--- config.mk ---
export PLATFORM = asap7
export DESIGN_NAME = serial_add_sub
export DESIGN_NICKNAME = d
export VERILOG_FILES = /design/src/rtl/serial_add_sub.sv
export SDC_FILE = /design/constraint.sdc
export NUM_CORES = 1
export LEC_CHECK = 0
export BUFFER_PORTS_ARGS = -buffer_cell BUFx3_ASAP7_75t_R
export CORE_UTILIZATION = 35
export CORNER = BC
export DETAILED_ROUTE_END_ITERATION = 12
export PLACE_DENSITY = 0.66
export SLEW_MARGIN = 20
export SYNTH_ARGS = -nofsm -noshare
export SYNTH_HDL_FRONTEND = slang
export SYNTH_SLANG_ARGS = --single-unit
export TNS_END_PERCENT = 20
--- constraint.sdc ---
# times in ps, capacitances in fF
create_clock -name clk -period 290 [get_ports clk]
set_input_delay 87 -clock clk [delete_from_list [all_inputs] [get_ports clk]]
set_output_delay 87 -clock clk [all_outputs]
set_load 2 [all_outputs]
--- src/rtl/serial_add_sub.sv ---
// serial_add_sub: digit-serial adder/subtractor.
// Each RUN cycle adds the low DIGIT bits of the two operand shift registers
// through a ripple slice. The slice carry is registered between digits, so the
// critical path is one DIGIT-bit ripple and does not depend on WIDTH.
// WIDTH must be >= 2 and an integer multiple of DIGIT.
//
// state | meaning
// IDLE  | waiting for start; the previous result is held on sum/cout/overflow
// RUN   | one digit is processed per cycle; start is ignored
module serial_add_sub #(
  parameter int WIDTH = 8,
  parameter int DIGIT = 1
) (
  input  logic             clk,
  input  logic             rst_n,
  input  logic             start,
  input  logic             sub,
  input  logic [WIDTH-1:0] a,
  input  logic [WIDTH-1:0] b,
  input  logic             cin,
  output logic             busy,
  output logic             done,
  output logic [WIDTH-1:0] sum,
  output logic             cout,
  output logic             overflow
);

  localparam int N     = WIDTH / DIGIT;
  localparam int CNT_W = (N > 1) ? $clog2(N) : 1;
  localparam logic [CNT_W-1:0] LAST = CNT_W'(N - 1);

  typedef enum logic {
    IDLE,
    RUN
  } state_t;

  state_t           state;
  logic [WIDTH-1:0] a_sr;
  logic [WIDTH-1:0] b_sr;
  logic [WIDTH-1:0] res_sr;
  logic             carry;
  logic [CNT_W-1:0] cnt;

  logic [DIGIT-1:0] slice_sum;
  logic             slice_cout;
  logic             cin_msb;
  logic             cy;
  logic [WIDTH-1:0] res_next;

  // Ripple slice: each iteration is one full-adder cell; cin_msb keeps the
  // carry entering the top bit of the digit for the signed-overflow flag.
  always_comb begin
    cy        = carry;
    cin_msb   = carry;
    slice_sum = '0;
    for (int i = 0; i < DIGIT; i++) begin
      cin_msb      = cy;
      slice_sum[i] = a_sr[i] ^ b_sr[i] ^ cy;
      cy           = (a_sr[i] & b_sr[i]) | (cy & (a_sr[i] ^ b_sr[i]));
    end
    slice_cout = cy;
  end

  // New digit enters the result register from the top, so after N digits the
  // least significant digit has reached bit 0.
  assign res_next = (res_sr >> DIGIT) | (WIDTH'(slice_sum) << (WIDTH - DIGIT));

  // Control FSM with registered handshake and result outputs.
  always_ff @(posedge clk or negedge rst_n) begin
    if (!rst_n) begin
      state    <= IDLE;
      a_sr     <= '0;
      b_sr     <= '0;
      res_sr   <= '0;
      carry    <= 1'b0;
      cnt      <= '0;
      busy     <= 1'b0;
      done     <= 1'b0;
      sum      <= '0;
      cout     <= 1'b0;
      overflow <= 1'b0;
    end else begin
      done <= 1'b0;
      case (state)
        IDLE: begin
          if (start) begin
            // Subtraction is a + ~b + ~borrow_in.
            a_sr  <= a;
            b_sr  <= sub ? ~b : b;
            carry <= sub ? ~cin : cin;
            cnt   <= '0;
            busy  <= 1'b1;
            state <= RUN;
          end
        end
        RUN: begin
          a_sr   <= a_sr >> DIGIT;
          b_sr   <= b_sr >> DIGIT;
          res_sr <= res_next;
          carry  <= slice_cout;
          cnt    <= cnt + 1'b1;
          if (cnt == LAST) begin
            sum      <= res_next;
            cout     <= slice_cout;
            overflow <= cin_msb ^ slice_cout;
            done     <= 1'b1;
            busy     <= 1'b0;
            state    <= IDLE;
          end
        end
        default: state <= IDLE;
      endcase
    end
  end

endmodule
==> results by group <==
Placement
  • Number of I/O port buffers: 32
  • GPL Wtd Cong: 0.487
  • Placed insts: 315
  • Post-DP HPWL: 330 microns
  • Post-place instance area: 34.7 sq um

Detailed routing
  • Routed wire length: 460 microns
  • Via density: 5.55
  • WL/cell: about 1.4 microns
  • Vias: 1792
  • 1st-pass router iterations: 3
  • DRC Markers: 0
  • Starting DRC count in detailed routing: 38
  • Post-route ant nets: 0

Synthesis
  • Synthesis Warnings: 1
  • Mean post-synth cell area: 0.155 sq um
  • Largest area contributor in the netlist: DFFASRHQNx1
  • Cell with the most instances after synthesis: DFFASRHQNx1
  • Top-area cell type share of the netlist area: 0.523
  • Async set or reset register ratio after synthesis: 1.00
  • Synth Cell Area: 29.0 sq um
  • Count of different cell masters after synthesis: 25
  • Synth top cells by count: DFFASRHQNx1, INVx1, NAND2x1
  • Top area cells in the synthesized netlist: DFFASRHQNx1, NAND2x1, AOI21x1
  • FF+latch count, synth: 40
  • Synth Instances: 187
  • Post-synth top flop: DFFASRHQNx1
  • Seq/Total Area, Yosys: 0.523

STA
  • RSZ-0062 raised after global routing: false
  • Final Hold Violating Endpoints: 0
  • Worst slew pin tran: around 94 ps
  • Clock Skew: 3.16 ps
  • Max-slew violations: 0
  • Max-slew headroom: 0.706
  • Worst hold slack: 37.9 ps
  • Endpoints failing setup: 0
  • FMAX: 4860 MHz
  • Setup TNS: 0 ps
  • Period Utilization, post-route: 0.710
  • Min Tclk post-route: roughly 210 ps

Die
  • Row cnt: 33
  • I/O pin cnt: 33
  • Die height: 11.1 microns
  • Initial Util: 0.359
  • Core area: between 80 and 90 sq um
  • DIE AREA: between 100 and 150 sq um
  • Horiz. Die Dim: 11.1 microns

Critical path
  • Origin of the critical flop-to-flop path: state
  • CP max stage delay: 73 ps
  • Endpoint class of the critical path: flip-flop
  • Setup Crit Path Kind: flip-flop to flip-flop
  • WP data required: 316 ps
  • Worst reg2reg setup slack: 84 ps
  • Worst-case reg-to-reg path depth: 3
  • Arr. time, crit path: 232 ps
  • Worst path slowest cell: DFFASRHQNx1
  • FF-to-FF End: sum[5]
  • CP Max Fanout: 12
  • Cells along the critical path: OR4x1, INVx2, OA21x2
  • Worst setup SP type: flip-flop

Clock tree
  • Cts hold-fix bufs: 0
  • Deepest clock path buffer count: 2
  • Post_cts resized: 0
  • CTS tree: built
  • Worst skew pair latency: 39 ps
  • Clk slew on worst S/H paths: 26 ps
  • CTS root buf: BUFx2
  • Num Clock Sinks: 40
  • Num CTS Buffers: 5
  • Post-CTS setup buffer count: 0
  • H-tree Lvls: 2

Global routing
  • First-pass GRT wire length: 789 microns
  • Total track usage: 0.0494
  • Grt ovf: 0
  • Vias in the first global route: 1766
  • Largest net degree at the start of global routing: 41

Cells and area
  • Fin area: 35.5 sq um
  • Final #Nets: 278
  • Antenna cells: 0
  • Share of layout cells above drive strength 1: 0.366
  • Layout Cells excl Fill: about 320
  • Syn-to-layout area delta: 22.3%

Hold path
  • Min-delay src: res_sr[1]
  • Min-delay worst type: flip-flop to flip-flop
  • WHS Path Cells: 1
  • Hold EP: sum[0]

Power and ir drop
  • Power, Total: roughly 900 uW
  • Pwr Density: around 26000 nW/um^2
  • Leak Pwr: 17.0 nW
  • VDD IR max: about 5500 uV

Outcome
  • Status: complete, no violations

Flow run
  • Max Cap Viol: 0
-- worst max-delay path, delay by kind of cell, from the launching register on --
kind                   cells  cell delay [ps]
AO/OA/AOI/OAI              1               23
buffers and inverters      1               35
flip-flops                 1               73
AND/OR/NAND/NOR            1               57
-- where the power goes --
part           switching [mW]  total [mW]  internal (mW)
clock network          0.0681       0.124         0.0563
logic                   0.180       0.383          0.203
registers              0.0629       0.404          0.342
total                   0.311       0.912          0.601
-- cell type report --
class,instances,area (sq um)
flip-flops and latches,40,15.2
well taps,66,1.92
multi-input cells,104,11.5
clock inverters,1,0.0729
repair buffers,34,2.97
tie cells,40,1.75
fillers,437,45.3
clock buffers,7,0.714
inverters,31,1.37
-- cells in the final DEF (no fill, tap or decap), types with 2 or more instances in the layout --
cell         instances
NAND2x1             20
TIEHIx1             40
AND2x2              10
XNOR2x2              8
AO21x1               3
BUFx3               34
OA211x2              9
XOR2x2               2
INVx1               30
OR2x2                5
BUFx2                5
OA21x2              16
DFFASRHQNx1         40
BUFx8                2
AOI21x1             15
AO22x1               8
-- state kept, by name (all words and copies together), names as in the netlist --
register / flops
a_sr: 8
b_sr: 8
sum: 8
res_sr: 7
cnt: 3
busy: 1
carry: 1
cout: 1
done: 1
overflow: 1
state: 1
-- worst max path at each step --
stage	from	end	slack [ps]
6_report	state	sum[5]	84
5_1_grt	state	sum[5]	76
4_1_cts	state	sum[5]	84
3_5_place_dp	start	cnt[1]	76
3_3_place_gp	start	cnt[1]	78
2_1_floorplan	sub	b_sr[0]	120
-- layer usage --
layer	up-vias	GRT usage	wire (microns)
M1	693	-	-
M2	995	0.108	181
M3	86	0.0949	215
M4	18	0.0220	48
M5	0	0.0181	15
M6	0	0	0
M7	-	0	0
-- metrics by stage --
stage	setup WS, ps	utilization
finish	84.0	0.439
global route	76.3	0.439
CTS	83.8	0.439
detailed placement	75.6	0.429
global placement	78.4	0.429
floorplan	120	-
-- cell families (layout without fill, tap and decap cells) --
group,count (synthesis),after routing,share of synthesized area
XOR/XNOR,10,10,0.0553
adder cells (fa/ha/maj),1,1,0.00704
flip-flops,40,40,0.523
AO/OA/AOI/OAI,54,54,0.217
AND/OR/NAND/NOR,39,39,0.118
buffers and inverters,42,73,0.0789
other,1,40,0.00151
(Power assumes the default switching activity.)
